Note: the PDK is modified. The flow below ran on IHP SG13G2 with a modified .lib file, in which the cells' delays, pin capacitances and power were randomly rescaled. The results are therefore not those of the original IHP SG13G2. The other PDK files (.lef, .gds, wire RC) are unchanged.

$ cat config.mk
export PLATFORM = ihp-sg13g2
export DESIGN_NAME = ripple_count_sampler_flat
export DESIGN_NICKNAME = d
export VERILOG_FILES = /design/src/rtl/ripple_count_sampler_if.sv /design/src/rtl/ripple_count_sampler.sv /design/src/flat_wrapper.sv
export SDC_FILE = /design/constraint.sdc
export NUM_CORES = 1
export LEC_CHECK = 0
export BUFFER_PORTS_ARGS = -buffer_cell sg13g2_buf_2
export CORE_MARGIN = 20
export CORE_UTILIZATION = 49
export CTS_BUF_LIST = sg13g2_buf_4 sg13g2_buf_8 sg13g2_buf_16
export DETAILED_ROUTE_END_ITERATION = 10
export GPL_TIMING_DRIVEN = 0
export LIB_FILES = /design/modified/sg13g2_stdcell_typ_1p20V_25C.lib
export PLACE_DENSITY = 0.75
export REMOVE_ABC_BUFFERS = 1
export SYNTH_ARGS = -nofsm -noshare
export SYNTH_HDL_FRONTEND = slang
export SYNTH_SLANG_ARGS = --single-unit
$ cat constraint.sdc
create_clock -name clk -period 1 [get_ports clk]
set_input_delay 0 -clock clk [delete_from_list [all_inputs] [get_ports clk]]
set_output_delay 0 -clock clk [all_outputs]
set_load 0.01 [all_outputs]
$ cat src/rtl/ripple_count_sampler_if.sv
// Output handshake bundle of ripple_count_sampler: accepted count plus its wrap qualifier.
// The master drives the value and the slave returns out_ready.
interface ripple_count_sampler_if #(
    parameter int WIDTH = 4
);
    logic             out_valid;
    logic             out_ready;
    logic [WIDTH-1:0] out_data;
    logic             out_wrap;

    modport master (
        output out_valid,
        output out_data,
        output out_wrap,
        input  out_ready
    );

    modport slave (
        input  out_valid,
        input  out_data,
        input  out_wrap,
        output out_ready
    );
endinterface

$ cat src/rtl/ripple_count_sampler.sv
// Brings an asynchronous ripple-counter value into the clk domain. A value is accepted only
// after STABLE equal synchronized samples, then offered on a valid/ready slot.
module ripple_count_sampler #(
    parameter int               WIDTH    = 4,
    parameter int               STABLE   = 2,
    parameter logic [WIDTH-1:0] TERMINAL = {WIDTH{1'b1}}
) (
    input  logic                    clk,
    input  logic                    reset,
    input  logic [WIDTH-1:0]        cnt_in,
    input  logic                    clear_overrun,
    output logic                    tc_hit,
    output logic                    overrun,
    ripple_count_sampler_if.master  out_if
);

    typedef enum logic {
        ST_LOCKED = 1'b0,
        ST_SETTLE = 1'b1
    } state_t;

    localparam logic [3:0] RUN_LAST = 4'(STABLE - 1);

    logic [WIDTH-1:0] s_sync;

    // Bits are synchronized independently; coherence comes from the stability filter.
    genvar gi;
    generate
        for (gi = 0; gi < WIDTH; gi++) begin : g_sync
            logic meta_q;
            logic samp_q;
            always_ff @(posedge clk or negedge reset) begin
                if (!reset) begin
                    meta_q <= 1'b0;
                    samp_q <= 1'b0;
                end else begin
                    meta_q <= cnt_in[gi];
                    samp_q <= meta_q;
                end
            end
            assign s_sync[gi] = samp_q;
        end
    endgenerate

    state_t           state_q, state_d;
    logic [WIDTH-1:0] cand_q, cand_d;
    logic [3:0]       run_q, run_d;
    logic [WIDTH-1:0] acc_q, acc_d;
    logic [WIDTH-1:0] data_q, data_d;
    logic             valid_q, valid_d;
    logic             wrap_q, wrap_d;
    logic             overrun_q, overrun_d;
    logic             tc_q;
    logic             accept;
    logic             slot_free;

    always_ff @(posedge clk or negedge reset) begin
        if (!reset) begin
            state_q   <= ST_LOCKED;
            cand_q    <= '0;
            run_q     <= '0;
            acc_q     <= '0;
            data_q    <= '0;
            valid_q   <= 1'b0;
            wrap_q    <= 1'b0;
            overrun_q <= 1'b0;
            tc_q      <= 1'b0;
        end else begin
            state_q   <= state_d;
            cand_q    <= cand_d;
            run_q     <= run_d;
            acc_q     <= acc_d;
            data_q    <= data_d;
            valid_q   <= valid_d;
            wrap_q    <= wrap_d;
            overrun_q <= overrun_d;
            tc_q      <= (acc_q == TERMINAL);
        end
    end

    always_comb begin
        state_d = state_q;
        cand_d  = cand_q;
        run_d   = run_q;
        accept  = 1'b0;

        case (state_q)
            ST_LOCKED: begin
                if (s_sync != cand_q) begin
                    cand_d  = s_sync;
                    run_d   = '0;
                    state_d = ST_SETTLE;
                end
            end
            ST_SETTLE: begin
                if (s_sync != cand_q) begin
                    cand_d = s_sync;
                    run_d  = '0;
                end else if (run_q == RUN_LAST) begin
                    state_d = ST_LOCKED;
                    // Settling back onto the already accepted value is not news.
                    accept  = (cand_q != acc_q);
                end else begin
                    run_d = run_q + 4'd1;
                end
            end
            default: state_d = ST_LOCKED;
        endcase
    end

    assign slot_free = !valid_q || out_if.out_ready;

    always_comb begin
        acc_d     = acc_q;
        data_d    = data_q;
        valid_d   = valid_q;
        wrap_d    = wrap_q;
        overrun_d = overrun_q;

        if (accept) begin
            acc_d = cand_q;
            if (slot_free) begin
                data_d  = cand_q;
                wrap_d  = (cand_q < acc_q);
                valid_d = 1'b1;
            end
        end else if (valid_q && out_if.out_ready) begin
            valid_d = 1'b0;
        end

        // A drop on the same edge as a clear keeps the flag set.
        if (accept && !slot_free) begin
            overrun_d = 1'b1;
        end else if (clear_overrun) begin
            overrun_d = 1'b0;
        end
    end

    assign out_if.out_valid = valid_q;
    assign out_if.out_data  = data_q;
    assign out_if.out_wrap  = wrap_q;
    assign tc_hit           = tc_q;
    assign overrun          = overrun_q;

endmodule

$ cat src/flat_wrapper.sv
// flat-port wrapper written by rule: the top's interface ports become plain ports
module ripple_count_sampler_flat 
#(
    parameter int               WIDTH    = 4,
    parameter int               STABLE   = 2,
    parameter logic [WIDTH-1:0] TERMINAL = {WIDTH{1'b1}}
)
  (clk, reset, cnt_in, clear_overrun, tc_hit, overrun, out_if_out_valid, out_if_out_data, out_if_out_wrap, out_if_out_ready);
  ripple_count_sampler_if #(.WIDTH(WIDTH)) out_if_i ();
  input  logic clk;
  input  logic reset;
  input  logic [WIDTH-1:0] cnt_in;
  input  logic clear_overrun;
  output logic tc_hit;
  output logic overrun;
  output wire logic [$bits(out_if_i.out_valid)-1:0] out_if_out_valid;
  output wire logic [$bits(out_if_i.out_data)-1:0] out_if_out_data;
  output wire logic [$bits(out_if_i.out_wrap)-1:0] out_if_out_wrap;
  input wire logic [$bits(out_if_i.out_ready)-1:0] out_if_out_ready;
  assign out_if_out_valid = out_if_i.out_valid;
  assign out_if_out_data = out_if_i.out_data;
  assign out_if_out_wrap = out_if_i.out_wrap;
  assign out_if_i.out_ready = out_if_out_ready;
  ripple_count_sampler #(.WIDTH(WIDTH), .STABLE(STABLE), .TERMINAL(TERMINAL)) u_core (.clk(clk), .reset(reset), .cnt_in(cnt_in), .clear_overrun(clear_overrun), .tc_hit(tc_hit), .overrun(overrun), .out_if(out_if_i));
endmodule
$ cat ihp-sg13g2_excerpts/config.mk
# Excerpt of ihp-sg13g2/config.mk
# A value set with ?= is a default, which the design's own settings replace.
export DONT_USE_CELLS += \
sg13g2_lgcp_1 \
sg13g2_sighold \
sg13g2_slgcp_1 \
sg13g2_dfrbp_2
export CORE_MARGIN ?= 17.5
export PLACE_DENSITY ?= 0.65
export MIN_ROUTING_LAYER    ?= Metal2
export MAX_ROUTING_LAYER    ?= Metal5
$ cat ihp-sg13g2_excerpts/tech.lef
# Excerpt of ihp-sg13g2/lef/sg13g2_tech.lef
LAYER Metal2
  TYPE ROUTING ;
  DIRECTION VERTICAL ;
  PITCH 0.48 ;
  WIDTH 0.20 ;
END Metal2
LAYER Metal3
  TYPE ROUTING ;
  DIRECTION HORIZONTAL ;
  PITCH 0.42 ;
  WIDTH 0.20 ;
END Metal3
LAYER Metal4
  TYPE ROUTING ;
  DIRECTION VERTICAL ;
  PITCH 0.48 ;
  WIDTH 0.20 ;
END Metal4
LAYER Metal5
  TYPE ROUTING ;
  DIRECTION HORIZONTAL ;
  PITCH 0.42 ;
  WIDTH 0.20 ;
END Metal5
# Excerpt of ihp-sg13g2/lef/sg13g2_stdcell.lef
SITE CoreSite
  CLASS CORE ;
  SIZE 0.48 BY 3.78 ;
END CoreSite
$ cat ihp-sg13g2_excerpts/setRC.tcl
# Excerpt of ihp-sg13g2/setRC.tcl
# kohm/um and pF/um, for estimates until the routed wires are extracted.
set_layer_rc -layer Metal2 -resistance 2.53519E-03 -capacitance 1.69121E-04
set_layer_rc -layer Metal3 -resistance 1.54329E-03 -capacitance 1.82832E-04
set_layer_rc -layer Metal4 -resistance 6.31424E-04 -capacitance 1.66454E-04
set_layer_rc -layer Metal5 -resistance 6.84051E-04 -capacitance 8.57431E-05
set_wire_rc -signal -resistance 2.07259E-03 -capacitance 1.73072E-04
set_wire_rc -clock -resistance 2.48603E-03 -capacitance 1.44812E-04
$ cat ihp-sg13g2_excerpts/modified/cells.lib
/* modified .lib (not the original values) */
/* An excerpt, not the whole library; the values are the modified ones that the flow read. It holds,
   for a selection of cell families, the type with the most instances after synthesis (run 1). It
   also covers part of the worst setup path after synthesis (run 1). Delay tables are given for some
   arcs of that path, cut to the rows and columns near its slews and loads. Where several tables fit
   an arc's edges, the slowest sets its delay; tables that set no delay on this path are left out.
   Further tables are examples, with their first few index points only. Everything else is left out.
   */
/* /design/modified/sg13g2_stdcell_typ_1p20V_25C.lib (modified) */
library (sg13g2_stdcell_typ_1p20V_25C) {
  delay_model : table_lookup;
  capacitive_load_unit (1,pf);
  leakage_power_unit : "1pW";
  time_unit : "1ns";
  voltage_unit : "1V";
  nom_voltage : 1.2;
  power_lut_template (POWER_7x7ds1) {
    variable_1 : input_transition_time;
    variable_2 : total_output_net_capacitance;
  }
  lu_table_template (TIMING_DELAY_7x7ds1) {
    variable_1 : input_net_transition;
    variable_2 : total_output_net_capacitance;
  }
  power_lut_template (passive_POWER_7x1ds1) {
    variable_1 : input_transition_time;
  }
  cell (sg13g2_a21oi_1) {
    area : 9.072;
    cell_leakage_power : 168.281;
    pin (Y) {
      direction : "output";
      function : "!((A1*A2)+B1)";
      timing () {
        related_pin : "A1";
        timing_sense : negative_unate;
        timing_type : combinational;
        cell_rise (TIMING_DELAY_7x7ds1) {
          index_1 ("0.0186, 0.0966, 0.174");
          index_2 ("0.001, 0.0234, 0.039");
          values ( \
            "0.0295534, 0.112583, 0.169304", \
            "0.0457681, 0.133032, 0.19002", \
            "0.0546441, 0.150225, 0.207938" \
          );
        }
      }
    }
    pin (A1) {
      direction : "input";
      capacitance : 0.00244128;
    }
    pin (A2) {
      direction : "input";
      capacitance : 0.00247009;
    }
    pin (B1) {
      direction : "input";
      capacitance : 0.00233141;
    }
  }
  cell (sg13g2_and4_1) {
    area : 14.5152;
    cell_leakage_power : 236.978;
    pin (X) {
      direction : "output";
      function : "(A*B*C*D)";
      timing () {
        related_pin : "A";
        timing_sense : positive_unate;
        timing_type : combinational;
        cell_rise (TIMING_DELAY_7x7ds1) {
          index_1 ("0.0186, 0.0966, 0.174");
          index_2 ("0.001, 0.0234");
          values ( \
            "0.106956, 0.184851", \
            "0.135228, 0.213768", \
            "0.158319, 0.237721" \
          );
        }
      }
    }
    pin (A) {
      direction : "input";
      capacitance : 0.00246456;
    }
    pin (B) {
      direction : "input";
      capacitance : 0.00259562;
    }
    pin (C) {
      direction : "input";
      capacitance : 0.00259084;
    }
    pin (D) {
      direction : "input";
      capacitance : 0.00259912;
    }
  }
  cell (sg13g2_buf_1) {
    area : 7.2576;
    cell_leakage_power : 119.142;
    pin (X) {
      direction : "output";
      function : "A";
      timing () {
        related_pin : "A";
        timing_sense : positive_unate;
        timing_type : combinational;
        cell_rise (TIMING_DELAY_7x7ds1) {
          index_1 ("0.0186, 0.0966, 0.174");
          index_2 ("0.001, 0.0234, 0.039");
          values ( \
            "0.0332996, 0.0772611, 0.106457", \
            "0.0555928, 0.0999828, 0.129226", \
            "0.069538, 0.114422, 0.14361" \
          );
        }
      }
    }
    pin (A) {
      direction : "input";
      capacitance : 0.00212759;
    }
  }
  cell (sg13g2_dfrbpq_1) {
    area : 48.9888;
    cell_leakage_power : 393.097;
    pin (Q) {
      direction : "output";
      function : "IQ";
      timing () {
        related_pin : "CLK";
        timing_sense : non_unate;
        timing_type : rising_edge;
        cell_rise (TIMING_DELAY_7x7ds1) {
          index_1 ("0.0186, 0.0966");
          index_2 ("0.001, 0.0234");
          values ( \
            "0.142244, 0.201616", \
            "0.176434, 0.236329" \
          );
        }
      }
    }
    pin (CLK) {
      direction : "input";
      capacitance : 0.00315744;
      internal_power () {
        rise_power (passive_POWER_7x1ds1) {
          index_1 ("0.0186, 0.0966");
          values ( \
            "0.0114887, 0.0110869" \
          );
        }
      }
    }
    pin (D) {
      direction : "input";
      capacitance : 0.00161837;
    }
    pin (RESET_B) {
      direction : "input";
      capacitance : 0.00579879;
    }
    ff (IQ,IQN) {
      clear : "RESET_B'";
      clocked_on : "CLK";
      next_state : "D";
    }
  }
  cell (sg13g2_inv_1) {
    area : 5.4432;
    cell_leakage_power : 106.475;
    pin (Y) {
      direction : "output";
      function : "!(A)";
      timing () {
        related_pin : "A";
        timing_sense : negative_unate;
        timing_type : combinational;
        cell_rise (TIMING_DELAY_7x7ds1) {
          index_1 ("0.0186, 0.0966, 0.174");
          index_2 ("0.001, 0.0234");
          values ( \
            "0.0141896, 0.0585789", \
            "0.027485, 0.0878915", \
            "0.0341269, 0.111111" \
          );
        }
      }
    }
    pin (A) {
      direction : "input";
      capacitance : 0.00246601;
    }
  }
  cell (sg13g2_mux2_1) {
    area : 18.144;
    cell_leakage_power : 416.313;
    pin (X) {
      direction : "output";
      function : "(!S*A0)+(S*A1)";
      timing () {
        related_pin : "S";
        timing_sense : negative_unate;
        timing_type : combinational;
        when : "(A0 * !A1)";
        cell_fall (TIMING_DELAY_7x7ds1) {
          index_1 ("0.0186, 0.0966");
          index_2 ("0.001, 0.0234");
          values ( \
            "0.141379, 0.208778", \
            "0.175432, 0.242757" \
          );
        }
      }
      internal_power () {
        related_pin : "S";
        rise_power (POWER_7x7ds1) {
          index_1 ("0.0186, 0.0966");
          index_2 ("0.001, 0.0234");
          values ( \
            "0.0114367, 0.0119163", \
            "0.0113216, 0.0117769" \
          );
        }
      }
    }
    pin (A0) {
      direction : "input";
      capacitance : 0.00236347;
    }
    pin (A1) {
      direction : "input";
      capacitance : 0.00245192;
    }
    pin (S) {
      direction : "input";
      capacitance : 0.00429276;
    }
  }
  cell (sg13g2_nand2b_1) {
    area : 9.072;
    cell_leakage_power : 155.628;
    pin (Y) {
      direction : "output";
      function : "!(!A_N*B)";
    }
    pin (A_N) {
      direction : "input";
      capacitance : 0.00228702;
    }
    pin (B) {
      direction : "input";
      capacitance : 0.00308588;
    }
  }
  cell (sg13g2_nand4_1) {
    area : 10.8864;
    pin (Y) {
      direction : "output";
      function : "!(A*B*C*D)";
      timing () {
        related_pin : "D";
        timing_sense : negative_unate;
        timing_type : combinational;
        cell_fall (TIMING_DELAY_7x7ds1) {
          index_1 ("0.0186, 0.0966");
          index_2 ("0.001, 0.0234, 0.039");
          values ( \
            "0.0514329, 0.161752, 0.237732", \
            "0.0674523, 0.179791, 0.255995" \
          );
        }
      }
    }
    pin (A) {
      direction : "input";
      capacitance : 0.00292845;
    }
    pin (B) {
      direction : "input";
      capacitance : 0.00307055;
    }
    pin (C) {
      direction : "input";
      capacitance : 0.00308965;
    }
    pin (D) {
      direction : "input";
      capacitance : 0.00305933;
    }
  }
  cell (sg13g2_nor2_1) {
    area : 7.2576;
    cell_leakage_power : 131.848;
    pin (Y) {
      direction : "output";
      function : "!(A+B)";
    }
    pin (A) {
      direction : "input";
      capacitance : 0.00276702;
    }
    pin (B) {
      direction : "input";
      capacitance : 0.00265634;
    }
  }
  cell (sg13g2_nor2b_2) {
    area : 12.7008;
    pin (Y) {
      direction : "output";
      function : "!(A+!B_N)";
      timing () {
        related_pin : "B_N";
        timing_sense : positive_unate;
        timing_type : combinational;
        cell_rise (TIMING_DELAY_7x7ds1) {
          index_1 ("0.0966, 0.174");
          index_2 ("0.001, 0.0468");
          values ( \
            "0.0734479, 0.15884", \
            "0.0893529, 0.175245" \
          );
        }
      }
    }
    pin (A) {
      direction : "input";
      capacitance : 0.0051612;
    }
    pin (B_N) {
      direction : "input";
      capacitance : 0.00243923;
    }
  }
  cell (sg13g2_o21ai_1) {
    area : 9.072;
    cell_leakage_power : 111.443;
    pin (Y) {
      direction : "output";
      function : "!((A1+A2)*B1)";
      timing () {
        related_pin : "A1";
        timing_sense : negative_unate;
        timing_type : combinational;
        cell_rise (TIMING_DELAY_7x7ds1) {
          index_1 ("0.0186, 0.0966");
          index_2 ("0.001, 0.0234, 0.039");
          values ( \
            "0.0634994, 0.212446, 0.314435", \
            "0.0905809, 0.24323, 0.345488" \
          );
        }
      }
    }
    pin (A1) {
      direction : "input";
      capacitance : 0.00249495;
    }
    pin (A2) {
      direction : "input";
      capacitance : 0.00247204;
    }
    pin (B1) {
      direction : "input";
      capacitance : 0.00237513;
    }
  }
  cell (sg13g2_or4_1) {
    area : 14.5152;
    cell_leakage_power : 172.512;
    pin (X) {
      direction : "output";
      function : "(A+B+C+D)";
      timing () {
        related_pin : "A";
        timing_sense : positive_unate;
        timing_type : combinational;
        cell_rise (TIMING_DELAY_7x7ds1) {
          index_1 ("0.0186, 0.0966");
          index_2 ("0.001, 0.0234, 0.039");
          values ( \
            "0.0479605, 0.0974056, 0.128777", \
            "0.0785473, 0.127884, 0.159266" \
          );
        }
      }
    }
    pin (A) {
      direction : "input";
      capacitance : 0.00217379;
    }
    pin (B) {
      direction : "input";
      capacitance : 0.00209761;
    }
    pin (C) {
      direction : "input";
      capacitance : 0.00207009;
    }
    pin (D) {
      direction : "input";
      capacitance : 0.00200112;
    }
  }
  cell (sg13g2_xnor2_1) {
    area : 14.5152;
    pin (Y) {
      direction : "output";
      function : "!(A^B)";
      timing () {
        related_pin : "B";
        timing_sense : positive_unate;
        timing_type : combinational;
        when : "A";
        cell_rise (TIMING_DELAY_7x7ds1) {
          index_1 ("0.0186, 0.0966, 0.174");
          index_2 ("0.001, 0.0234");
          values ( \
            "0.077602, 0.153781", \
            "0.114377, 0.192275", \
            "0.138714, 0.217631" \
          );
        }
      }
    }
    pin (A) {
      direction : "input";
      capacitance : 0.00455365;
    }
    pin (B) {
      direction : "input";
      capacitance : 0.00412153;
    }
  }
  cell (sg13g2_xor2_1) {
    area : 14.5152;
    cell_leakage_power : 151.55;
    pin (X) {
      direction : "output";
      function : "(A^B)";
      internal_power () {
        related_pin : "B";
        rise_power (POWER_7x7ds1) {
          index_1 ("0.0186, 0.0966");
          index_2 ("0.001, 0.0234");
          values ( \
            "0.0110581, 0.0104065", \
            "0.00997366, 0.00988727" \
          );
        }
      }
    }
    pin (A) {
      direction : "input";
      capacitance : 0.00465367;
    }
    pin (B) {
      direction : "input";
      capacitance : 0.00415984;
    }
  }
}
The following results are with the modified .lib, not the original.
== After elaboration in Yosys (flattened, before gate mapping) ==
Cells that the tools add are included.

* Flip-flop bits (word level): 29
* Input bits: 8
* Output and inout port bits: 8

* Add/sub/neg operators: 1
* Order comparisons: 1
* Eq/ne operators: 7
* Muxes and demuxes: 17
* Bitwise gates (word level): 1
* Reductions and logical operators: 10

{| class="wikitable"
|+ Operators by type and width
! operator !! number
|-
| 4-bit two-way mux || 4
|-
| 1-bit two-way mux || 11
|-
| 4-bit inequality test || 2
|-
| 4-bit one-hot mux with 2 select lines || 1
|-
| 2-bit AND reduction || 3
|-
| 4-bit by 1-bit adder with 4-bit output, second input constant || 1
|-
| 4-bit by 1-bit == test with 1-bit output, second input constant || 1
|-
| 4-bit == test, second input constant || 1
|-
| 4-bit less-than comparator || 1
|-
| 2-bit nonzero test || 2
|-
| 3-bit inequality test, second input constant || 1
|-
| 1-bit logical AND || 2
|-
| 1-bit zero test || 2
|-
| 2-bit by 1-bit inequality test with 1-bit output, second input constant || 1
|-
| 2-bit inequality test, second input constant || 1
|-
| 1-bit one-hot mux with 2 select lines || 1
|-
| 1-bit logical OR || 1
|-
| 1-bit inverter || 1
|}

== Depth between registers and ports, before layout ==
Gate-level depths: netlist (run 1).

* Depth after elaboration: 6
* Mapped depth: 5

== Worst setup path after synthesis (run 1) ==
OpenSTA, ideal clock, no wires.

* Path type: reg2reg
* Start: reg u_core.cand_q[3]
* End: reg u_core.data_q[3] (netlist: u_core.out_if.out_data[3])
* Library setup time: 0.111 ns
* Arrival: 0.923 ns
* Path slack: -0.034 ns
* Stages on the path, launching flop included: 6
* Period minus slack after synthesis: 1.034 ns
* Cells stage by stage: dfrbpq_1 -> xnor2_1 -> nand4_1 -> nor4_2 -> nor2b_2 -> mux2_1

* Word-level cells in the longest chain between the ends: 5
* Elaborated cells between the ends (all ways): 6
* Those cells by class: eq/ne (2); mux (3); reduce/logical (1)

{| class="wikitable"
|+ Ends and longest elaborated chain
! item !! RTL line !! source
|-
| start: declaration || ripple_count_sampler.sv:46 || <nowiki>logic [WIDTH-1:0] cand_q, cand_d;</nowiki>
|-
| start signal: assignment || ripple_count_sampler.sv:70 || <nowiki>cand_q <= cand_d;</nowiki>
|-
| 4-bit inequality test || ripple_count_sampler.sv:102 || <nowiki>accept = (cand_q != acc_q);</nowiki>
|-
| 1-bit two-way mux || ripple_count_sampler.sv:99 || <nowiki>end else if (run_q == RUN_LAST) begin</nowiki>
|-
| 1-bit two-way mux || ripple_count_sampler.sv:96 || <nowiki>if (s_sync != cand_q) begin</nowiki>
|-
| 1-bit two-way mux || ripple_count_sampler.sv:87 || <nowiki>case (state_q)</nowiki>
|-
| 2-bit AND reduction (no line) || n/a ||
|-
| end signal: assignment || ripple_count_sampler.sv:73 || <nowiki>data_q <= data_d;</nowiki>
|-
| end: declaration || ripple_count_sampler.sv:49 || <nowiki>logic [WIDTH-1:0] data_q, data_d;</nowiki>
|}

Several ways; a longest one is shown, not always the timed one.
A chain may end at the register's enable or synchronous reset.

== Final worst setup path (run 1) ==
* Start: reg u_core.cand_q[2]
* End: reg u_core.wrap_q (netlist: u_core.out_if.out_wrap)

* Word-level cells in the longest chain between the ends: 5
* Elaborated cells between the ends (all ways): 7
* Those cells by class: order compare (1); eq/ne (2); mux (3); reduce/logical (1)

{| class="wikitable"
|+ Ends and longest elaborated chain
! item !! RTL line !! source
|-
| 4-bit inequality test || ripple_count_sampler.sv:102 ||
|-
| 1-bit two-way mux || ripple_count_sampler.sv:99 ||
|-
| 1-bit two-way mux || ripple_count_sampler.sv:96 ||
|-
| 1-bit two-way mux || ripple_count_sampler.sv:87 ||
|-
| 2-bit AND reduction (no line) || n/a ||
|-
| end signal: assignment || ripple_count_sampler.sv:75 || <nowiki>wrap_q <= wrap_d;</nowiki>
|-
| end: declaration || ripple_count_sampler.sv:51 || <nowiki>logic wrap_q, wrap_d;</nowiki>
|}

Several ways; a longest one is shown, not always the timed one.

== The excerpt's cells in the synthesized netlist (run 1) ==
{| class="wikitable"
|+ Instances and area
! cell type !! number !! area of all instances (um^2)
|-
| dfrbpq_1 || 29 || 1,420.7
|-
| xor2_1 || 6 || 87.1
|-
| mux2_1 || 5 || 90.7
|-
| nor2_1 || 5 || 36.3
|-
| xnor2_1 || 4 || 58.1
|-
| buf_1 || 4 || 29.0
|-
| inv_1 || 4 || 21.8
|-
| a21oi_1 || 3 || 27.2
|-
| nand2b_1 || 3 || 27.2
|-
| nand4_1 || 2 || 21.8
|-
| and4_1 || 1 || 14.5
|-
| or4_1 || 1 || 14.5
|-
| nor2b_2 || 1 || 12.7
|-
| o21ai_1 || 1 || 9.1
|-
| types not in the excerpt (10) || 20 || 237.6
|-
| all cells || 89 || 2,108.3
|}

== Cell delays on the worst setup path before layout (run 1) ==
OpenSTA, ideal clock, no wires.

* Path type: reg2reg
* Clock arrival at the launching flip-flop: 0.0000 ns

{| class="wikitable"
|+ Arc by arc
! cell type !! timing arc !! transitions !! input slew (ns) !! load capacitance (pF) !! arc delay (ns) !! arrival at the output (ns)
|-
| dfrbpq_1 || CLK->Q || rise->rise || 0.0000 || 0.0192 || 0.1824 || 0.1824
|-
| xnor2_1 || B->Y || rise->rise || 0.0794 || 0.0032 || 0.1138 || 0.2962
|-
| nand4_1 || D->Y || rise->fall || 0.0756 || 0.0184 || 0.1502 || 0.4464
|-
| nor4_2 || B->Y || fall->rise || 0.1453 || 0.0255 || 0.1836 || 0.6300
|-
| nor2b_2 || B_N->Y || rise->rise || 0.1728 || 0.0217 || 0.1278 || 0.7579
|-
| mux2_1 || S->X || rise->fall || 0.0680 || 0.0016 || 0.1648 || 0.9227
|}

* Arrival: 0.9227 ns
* Required time: 0.8886 ns
* Path slack: -0.0341 ns

The following results are with the modified .lib, not the original.
==> metrics.md, run 1 <==
| Metric | Value |
|---|---|
| CTS tree | done |
| Syn Inst Count | 89 |
| Yosys reg bits | 29 |
| Sequential share of the synthesized area | 67.4% |
| Io pins | 16 |
| RSZ-0062 raised after global routing | false |
| Largest family of logic cells by synthesized area | simple AND/OR/NAND/NOR gates |
| CP endpoint kind | flip-flop |
| CTS Sinks | 29 |
| Max-fanout violation count | 0 |
| Synth cell types | 24 |
| Skew-Pair Late Insertion Delay | 130 ps |
| Full die area | 11,200 sq um |
| Final Hold Viols | 0 |
| Gpl congestion | 0.489 |
| Layout net count | 133 |
| Slowest Stage Delay on Critical Path | 190 ps |
| Worst Hold Depth | 3 |
| Post-route minimum period | 934 ps |
| Simple-gate share of the synthesized area | 12.7% |
| Post-synthesis compound-gate area fraction | 3.44% |
| Switching share of power | 14.9% |
| Clock power frac | 25.3% |
| Initial Util | 53.4% |
| Remaining antenna violation count | 0 |
| Root Driver | buf_4 |
| Max Cap Viol | 0 |
| Slew HR | 93.7% |
| Die height | 106 um |
| Most common cell after layout, fill and taps aside | dfrbpq_1 |
| P per Cell Area | 992 nW/um^2 |
| P_sw | 0.000377 W |
| XOR/XNOR Fraction of Synth Area | 6.88% |
| CTS clock-pin slew for the worst setup and hold paths | 30 ps |
| Tcrit/Tclk final | 93.4% |
| Number of H-tree levels | 3 |
| Worst-path fanout max | 6 |
| Via count | 700 |
| Crit path DAT | 960 ps |
| Slowest-stage cell, CP | dfrbpq_2 |
| Final WL | 2.87 mm |
| Worst reg2reg setup slack | 70 ps |
| Status | finished, final reports clean |
| WL per Instance | 22.8 um |
| Seq pwr share | 68.9% |
| Remaining DRCs | 0 |
| CP Cell Sequence | xnor2_1, nand4_1, nor4_2, nor2b_2, mux2_1 |
| Overflow after GRT | 0 |
| Tap cells | 0 |
| Internal power | 0.00215 W |
| Dpl ws | -251 ps |
| Worst VDD drop | 9.06 mV |
| Final setup fails | 0 |
| Clock Path Buffers | 2 |
| Initial antenna violation count | 0 |
| Antenna Diode Count | 0 |
| Setup TNS | 0 ps |
| Via count of the first global-routing pass | 751 |
| CP top delay family | simple AND/OR/NAND/NOR gates |
| CP bufs+invs | 0 |
| Initial DRC Count | 16 |
| I/O Buffers | 15 |
| # rows | 16 |
| Share of layout cells above drive strength 1 | 30.2% |
| TritonCTS buffer count | 9 |
| Average cell area after synthesis | 23.7 sq um |
| Synth Cell Area | 2110 sq um |
| Die width | 106 um |
| Max-slew violations | 0 |
| Total track usage | 4.18% |
| Core Region | 3950 sq um |
| Crit Path Class | flip-flop to flip-flop |
| DR pass1 iterations | 3 |
| Worst reg-to-reg path cell count | 5 |
| CP required | 1020 ps |
| Max Fclk | 1070 MHz |
| Largest net degree at the start of global routing | 9 |
| Final setup margin | 66.1 ps |
| Synth warn | 1 |
| Static leakage | 91.1 nW |
| Worst-Margin Slew | 159 ps |
| Area Growth Syn to Fin | 20.7% |
| WP depth | 5 |
| Clk_skew | 3.03 ps |
| Min-Delay Path Class | input port to flip-flop |
| Combinational Power Share | 5.9% |
| Placed wire-length estimate | 2.01 mm |
| Multiplexer share of the synthesized area | 7.14% |
| Most frequent cells in the layout | 25 x dfrbpq_1, 16 x buf_2, 12 x buf_4 |
| Via density | 5.56 |
| CP Launch Type | flip-flop |
| First-pass GRT wire length | 4.66 mm |
[area by class of cell]
cell class | count | area, sq um
clock buffer | 12 | 174
fill | 195 | 1400
inverter | 4 | 21.8
multi-input combinational | 52 | 637
sequential | 29 | 1430
timing repair buffer | 29 | 285
[cells by family after synthesis]
kind of cell	Yosys count
multiplexers	8
buffers and inverters	8
XOR/XNOR	10
AO/OA/AOI/OAI	7
AND/OR/NAND/NOR	27
flip-flops	29
[Yosys cell counts]
cell type	instances	area share, %
nor4_1	2	1.0
a21oi_1	3	1.3
xnor2_1	4	2.8
or4_1	1	0.69
mux2_2	3	2.8
or2_2	1	0.52
nor2b_1	4	1.7
dfrbpq_1	29	67
o21ai_1	1	0.43
xor2_1	6	4.1
nand4_1	2	1.0
nand2_1	2	0.69
nand2b_1	3	1.3
nor4_2	1	1.0
inv_1	4	1.0
nor2_1	5	1.7
nand3_1	2	0.86
nor2b_2	1	0.60
mux2_1	5	4.3
a22oi_1	1	0.51
and4_1	1	0.69
a21o_1	2	1.2
buf_1	4	1.4
nor3_1	2	0.86
[sequential cells by signal, summed over array words and instances, names as in the netlist]
signal                   cells
u_core.acc_q                 4
u_core.out_if.out_data       4
u_core.state_q               1
u_core.tc_hit                1
u_core.overrun               1
u_core.g_sync.samp_q         4
u_core.out_if.out_valid      1
u_core.out_if.out_wrap       1
u_core.run_q                 4
u_core.cand_q                4
u_core.g_sync.meta_q         4
[power groups by stage]
stage / Combinational, W / Sequential [W] / Clock (W)
2_1_floorplan: 0.0000819 / 0.00174 / 0
5_1_grt: 0.000163 / 0.00175 / 0.000704
3_5_place_dp: 0.000134 / 0.00175 / 0
4_1_cts: 0.000146 / 0.00174 / 0.000656
3_3_place_gp: 0.000128 / 0.00175 / 0
6_report: 0.000148 / 0.00174 / 0.000638
[routing by layer]
metal	share of wire [%]	track usage [%]	wire, um
Metal4	0.63	0	18
Metal3	45	6.61	1290
Metal2	54	10.6	1560
Metal5	0	0	0
[path summary, 6_finish.rpt]
kind,start,endpoint
max,u_core.cand_q[2],u_core.out_if.out_wrap
min,out_if_out_ready,u_core.overrun
max reg2reg,u_core.cand_q[2],u_core.out_if.out_wrap
min reg2reg,u_core.g_sync[0].meta_q,u_core.g_sync[0].samp_q
max in group asynchronous,reset,u_core.g_sync[2].meta_q
min in group asynchronous,reset,u_core.run_q[0]
[stage by stage]
step           total power, W  instances  hold slack (ps)  cell area [sq um]  utilization (%)
4_1_cts               0.00254        124             15.1               2530             64.1
3_3_place_gp          0.00187        100             68.7               2220             56.1
5_1_grt               0.00261        126             15.5               2550             64.5
2_1_floorplan         0.00183         85             29.3               2080                -
3_5_place_dp          0.00188        105             68.7               2250             57.0
6_report              0.00252        126             19.5               2550             64.5
[worst register-to-register path, delay by kind of cell (launching register included)]
kind                      cells  stage delay, ps
DFF                           1             190
xor gates and xnor gates      1             110
and+or+nand+nor               3             350
muxes                         1             180
[timing repair]
action                                  4_1_cts  5_1_grt
hold buffers                                  5        0
hold endpoints to repair                      5        0
pin swaps                                     2        2
setup buffers                                 2        2
endpoints found under the setup margin       11        8
resized for setup                             3        1
Power figures use the tool's default switching activity.
==> inputs of run 2 (changes only) <==
--- a/config.mk
+++ b/config.mk
@@ -7,12 +7,12 @@
 export LEC_CHECK = 0
 export BUFFER_PORTS_ARGS = -buffer_cell sg13g2_buf_2
 export CORE_MARGIN = 20
-export CORE_UTILIZATION = 49
-export CTS_BUF_LIST = sg13g2_buf_4 sg13g2_buf_8 sg13g2_buf_16
+export CORE_UTILIZATION = 50
+export CTS_BUF_LIST = sg13g2_buf_4 sg13g2_buf_8
 export DETAILED_ROUTE_END_ITERATION = 10
 export GPL_TIMING_DRIVEN = 0
 export LIB_FILES = /design/modified/sg13g2_stdcell_typ_1p20V_25C.lib
-export PLACE_DENSITY = 0.75
+export PLACE_DENSITY = 0.78
 export REMOVE_ABC_BUFFERS = 1
 export SYNTH_ARGS = -nofsm -noshare
 export SYNTH_HDL_FRONTEND = slang
The following results are with the modified .lib, not the original.
==> run 2 against run 1 <==
Design area is 2.6% higher. Hold slack better by 9.6 ps. Critical path depth up 1. Non-clock buffer count increased by 9. Worst setup slack got worse by 20 ps. First-iteration DRC count grew to 2.9 times the previous value. Combinational power rose by 7%. Critical path type unchanged.
==> metrics.md, run 2 (synthesis gave the netlist of run 1 again) <==
| Metric | Value |
|---|---|
| P_sw | 0.000379 W |
| Placed wire-length estimate | 2.04 mm |
| Final setup fails | 0 |
| Area of the multi-input gates | 637 sq um |
| Top Metal Used | Metal4 |
| Via density | 5.80 |
| Die height | 105 um |
| Core Region | 3890 sq um |
| Worst-Margin Slew | 167 ps |
| Full die area | 11,000 sq um |
| # rows | 16 |
| Metal2 wire length | 1.68 mm |
| TritonCTS buffer count | 9 |
| Slew HR | 93.4% |
| Max-fanout violation count | 0 |
| Internal power | 0.00215 W |
| RSZ-0062 raised after global routing | false |
| Initial Util | 54.2% |
| Tap cells | 0 |
| Most frequent cells in the layout | 25 x dfrbpq_1, 17 x buf_1, 16 x buf_2 |
| Pwr Total | 0.00253 W |
| Clk_skew | 2.57 ps |
| Setup crit start | u_core.cand_q[2] |
| CP required | 1020 ps |
| Initial DRC Count | 46 |
| Via count | 783 |
| Antenna Diode Count | 0 |
| CP Launch Type | flip-flop |
| Post-DP Area | 2240 sq um |
| WL per Instance | 22.4 um |
| Final WL | 3.02 mm |
| Crit Path Class | flip-flop to flip-flop |
| Max-slew violations | 0 |
| Share of layout cells above drive strength 1 | 28.1% |
| Area Growth Syn to Fin | 23.8% |
| Gpl congestion | 0.484 |
| Max Fclk | 1050 MHz |
| Most common cell after layout, fill and taps aside | dfrbpq_1 |
| CTS tree | done |
| Tcrit/Tclk final | 95.4% |
| Skew-Pair Late Insertion Delay | 130 ps |
| I/O Buffers | 15 |
| Die width | 105 um |
| Final design instance area without fill | 2610 sq um |
| Number of H-tree levels | 3 |
| Worst Min Path Start | out_if_out_ready |
| Clock power frac | 25.0% |
| Initial antenna violation count | 0 |
| Crit path DAT | 980 ps |
| Max Cap Viol | 0 |
| Crit path to | u_core.out_if.out_data[0] |
| Min-Delay Path Class | input port to flip-flop |
| Worst reg2reg setup slack | 50 ps |
| R2R Path End | u_core.out_if.out_data[0] |
| P per Cell Area | 969 nW/um^2 |
| Status | finished, final reports clean |
| DR WL Metal3 | 1.26 mm |
| Root Driver | buf_4 |
| Static leakage | 86.6 nW |
| Overflow after GRT | 0 |
| Via count of the first global-routing pass | 796 |
| Worst VDD drop | 4.07 mV |
| Worst reg-to-reg path cell count | 6 |
| Clock Path Buffers | 2 |
| Layout net count | 142 |
| CP endpoint kind | flip-flop |
| Total track usage | 4.11% |
| Remaining DRCs | 0 |
| Seq pwr share | 68.7% |
| Storage cell area | 1430 sq um |
| Remaining antenna violation count | 0 |
| Largest net degree at the start of global routing | 9 |
| Switching share of power | 15.0% |
| Io pins | 16 |
| CTS Sinks | 29 |
| Post-route minimum period | 954 ps |
| Worst-path fanout max | 5 |
| CTS clock-pin slew for the worst setup and hold paths | 20 ps |
| Combinational Power Share | 6.3% |
| FILL cells | 175 |
| Reg2reg start | u_core.cand_q[2] |
| DR WL Metal4 | 84 um |
| First-pass GRT wire length | 4.80 mm |
| Final Hold Viols | 0 |
| DR pass1 iterations | 4 |
## run 2: through the flow
step | TNS [ps] | hold WS [ps] | worst slack, ps | std cells | utilization, %
after floorplan | -170 | 29.3 | -34.1 | 85 | -
after global placement | -1500 | 68.8 | -228 | 100 | 56.9
after detailed placement | -1600 | 68.7 | -244 | 104 | 57.7
after CTS | 0 | 26.1 | 11.0 | 125 | 65.1
after global routing | 0 | 37.2 | 1.37 | 135 | 67.1
final | 0 | 29.2 | 46.4 | 135 | 67.1
## run 2: power by group through the flow
| stage | Sequential [W] | Clock [W] | Combinational, W |
|---|---|---|---|
| 6_report | 0.00174 | 0.000633 | 0.000159 |
| 5_1_grt | 0.00174 | 0.000692 | 0.000173 |
| 4_1_cts | 0.00174 | 0.000648 | 0.000148 |
| 3_5_place_dp | 0.00175 | 0 | 0.000136 |
| 3_3_place_gp | 0.00175 | 0 | 0.000129 |
| 2_1_floorplan | 0.00174 | 0 | 0.0000819 |
## run 2: how the worst min path moves through the flow
stage,endpoint,slack [ps],depth (start not counted)
after global placement,u_core.g_sync[3].meta_q,70,1
after floorplan,u_core.g_sync[0].meta_q,30,0
after detailed placement,u_core.g_sync[0].meta_q,70,1
after CTS,u_core.overrun,30,3
final,u_core.overrun,30,3
after global routing,u_core.overrun,40,3
## run 2: timing repair
item	in CTS	in global routing
gates resized for setup	1	3
setup endpoints to repair	11	10
setup buffers	4	10
hold endpoints to repair	5	0
pin swaps	2	3
hold buffers	5	0
## run 2: area by class of cell
cell class | count | area share [%]
clock buffer | 12 | 6.67
multi-input combinational | 52 | 24.4
inverter | 4 | 0.834
sequential | 29 | 54.7
timing repair buffer | 38 | 13.4
## run 2: metal layers
metal | global-route usage, % | vias up
Metal1 | - | 420
Metal2 | 10.8 | 339
Metal3 | 6.20 | 24
Metal4 | 0.0904 | 0
Metal5 | 0 | -
## run 2: worst max-delay path: stages, from the launching register on
cell	delay, ps
dfrbpq_2	180
xnor2_1	110
nand4_1	70
buf_2	60
nor4_2	100
nor2b_2	130
mux2_1	180
==> inputs of run 3 (changes only) <==
--- a/config.mk
+++ b/config.mk
@@ -6,13 +6,14 @@
 export NUM_CORES = 1
 export LEC_CHECK = 0
 export BUFFER_PORTS_ARGS = -buffer_cell sg13g2_buf_2
+export CORE_ASPECT_RATIO = 0.7
 export CORE_MARGIN = 20
-export CORE_UTILIZATION = 50
+export CORE_UTILIZATION = 33
 export CTS_BUF_LIST = sg13g2_buf_4 sg13g2_buf_8
 export DETAILED_ROUTE_END_ITERATION = 10
 export GPL_TIMING_DRIVEN = 0
 export LIB_FILES = /design/modified/sg13g2_stdcell_typ_1p20V_25C.lib
-export PLACE_DENSITY = 0.78
+export PLACE_DENSITY = 0.56
 export REMOVE_ABC_BUFFERS = 1
 export SYNTH_ARGS = -nofsm -noshare
 export SYNTH_HDL_FRONTEND = slang
The following results are with the modified .lib, not the original.
==> run 3 against run 2 <==
Final cell count rose by 1.5%. Highest routed layer unchanged. Critical path depth is 1 lower. Clock skew fell by 0.90 ps. Die area grew 32%. Maximum frequency grew 2.3%. Register-to-register slack gained 20 ps. Clock power is 0.8% lower. Sequential power is essentially flat. Critical endpoint is now u_core.out_if.out_data[2]. Worst setup slack gained 22 ps. Non-clock buffer count is 2 higher. Hold slack lost 9.8 ps. Via count decreased by 5.5%.
==> metrics.md, run 3 (synthesis gave the netlist of run 1 again) <==
| Metric | Value |
|---|---|
| WL per Instance | 22.8 um |
| Skew-Pair Late Insertion Delay | 140 ps |
| Placed wire-length estimate | 2.10 mm |
| Slew HR | 93.4% |
| Tcrit/Tclk final | 93.2% |
| DR pass1 iterations | 3 |
| P per Cell Area | 959 nW/um^2 |
| Final setup fails | 0 |
| Area Growth Syn to Fin | 24.9% |
| Worst VDD drop | 4.79 mV |
| Via count of the first global-routing pass | 787 |
| CP Launch Type | flip-flop |
| Pwr Total | 0.00253 W |
| CTS Sinks | 29 |
| Min-Delay Path Class | input port to flip-flop |
| Initial Util | 36.7% |
| # rows | 16 |
| Max-fanout violation count | 0 |
| Static leakage | 180 nW |
| Dpl ws | -282 ps |
| Initial antenna violation count | 0 |
| Crit path DAT | 960 ps |
| Core Util, Final | 45.8% |
| Max Cap Viol | 0 |
| CTS tree | done |
| Number of H-tree levels | 3 |
| Post-route minimum period | 932 ps |
| Share of layout cells above drive strength 1 | 28.5% |
| First-pass GRT wire length | 4.99 mm |
| Io pins | 16 |
| RSZ-0062 raised after global routing | false |
| Total track usage | 3.43% |
| Final Hold Viols | 0 |
| Full die area | 14,500 sq um |
| Status | finished, final reports clean |
| Largest net degree at the start of global routing | 9 |
| CP required | 1030 ps |
| Crit Path Class | flip-flop to flip-flop |
| Worst-Margin Slew | 166 ps |
| Core Region | 5750 sq um |
| Tap cells | 0 |
| Final design instance area without fill | 2630 sq um |
| Die height | 107 um |
| Layout net count | 144 |
| Most common cell after layout, fill and taps aside | dfrbpq_1 |
| Root Driver | buf_4 |
| CTS clock-pin slew for the worst setup and hold paths | 20 ps |
| Final WL | 3.12 mm |
| Clk_skew | 1.67 ps |
| TritonCTS buffer count | 9 |
| Gpl congestion | 0.473 |
| Overflow after GRT | 0 |
| Initial DRC Count | 38 |
| Via density | 5.40 |
| Clock Path Buffers | 2 |
| Max Fclk | 1070 MHz |
| Via count | 740 |
| I/O Buffers | 15 |
| CP endpoint kind | flip-flop |
| Remaining DRCs | 0 |
| Max-slew violations | 0 |
| Antenna Diode Count | 0 |
| Most frequent cells in the layout | 25 x dfrbpq_1, 19 x buf_1, 16 x buf_2 |
| Worst-path fanout max | 5 |
| Post-DP Area | 2250 sq um |
| Remaining antenna violation count | 0 |
| Final setup margin | 68.2 ps |
| Die width | 136 um |
run 3: layout make-up:
cell class / instances / area (sq um)
repair buffers: 40 / 365
flip-flops and latches: 29 / 1430
clock buffers: 12 / 174
fillers: 328 / 3120
multi-input cells: 52 / 644
inverters: 4 / 21.8
run 3: critical path, cell delays in order, from the launching register on:
cell and delay (ps):
dfrbpq_1 200, inv_1 40, or4_1 160, nor4_2 110, nor2b_2 130, mux2_1 190
run 3: power breakdown:
group / total, W / internal, W / switching [W]
clock: 0.000628 / 0.000349 / 0.000278
combinational: 0.000161 / 0.0000961 / 0.0000647
sequential: 0.00174 / 0.00171 / 0.0000291
run 3: timing repair:
action | CTS | global route
gates resized for setup | 4 | 1
cloned | 0 | 0
setup buffers | 11 | 5
pin swaps | 2 | 5
hold buffers | 5 | 0
hold endpoints to repair | 5 | 0
setup endpoints to repair | 11 | 13
run 3: final timing paths:
path / to / cells after the start / from / slack, ps
min in group asynchronous: u_core.run_q[3] / 3 / reset / 210
worst max register to register: u_core.out_if.out_data[2] / 5 / u_core.run_q[0] / 70
worst max-delay path: u_core.out_if.out_data[2] / 5 / u_core.run_q[0] / 70
worst min register to register: u_core.g_sync[3].samp_q / 0 / u_core.g_sync[3].meta_q / 170
worst min-delay path: u_core.overrun / 3 / out_if_out_ready / 20
max in group asynchronous: u_core.tc_hit / 3 / reset / 730
run 3: metal layers:
layer   wire length (um)  share of wire (%)  track usage [%]
Metal5                 0                  0                0
Metal2              1730                 56             8.56
Metal3              1360                 44             5.53
Metal4                27               0.87                0
run 3: metrics by stage:
stage | setup TNS [ps] | cells | hold WS (ps)
after floorplan | -170 | 85 | 29.3
after global placement | -1990 | 100 | 69.2
after detailed placement | -1980 | 105 | 68.7
after CTS | 0 | 133 | 15.2
after global routing | 0 | 137 | 15.1
final | 0 | 137 | 19.4
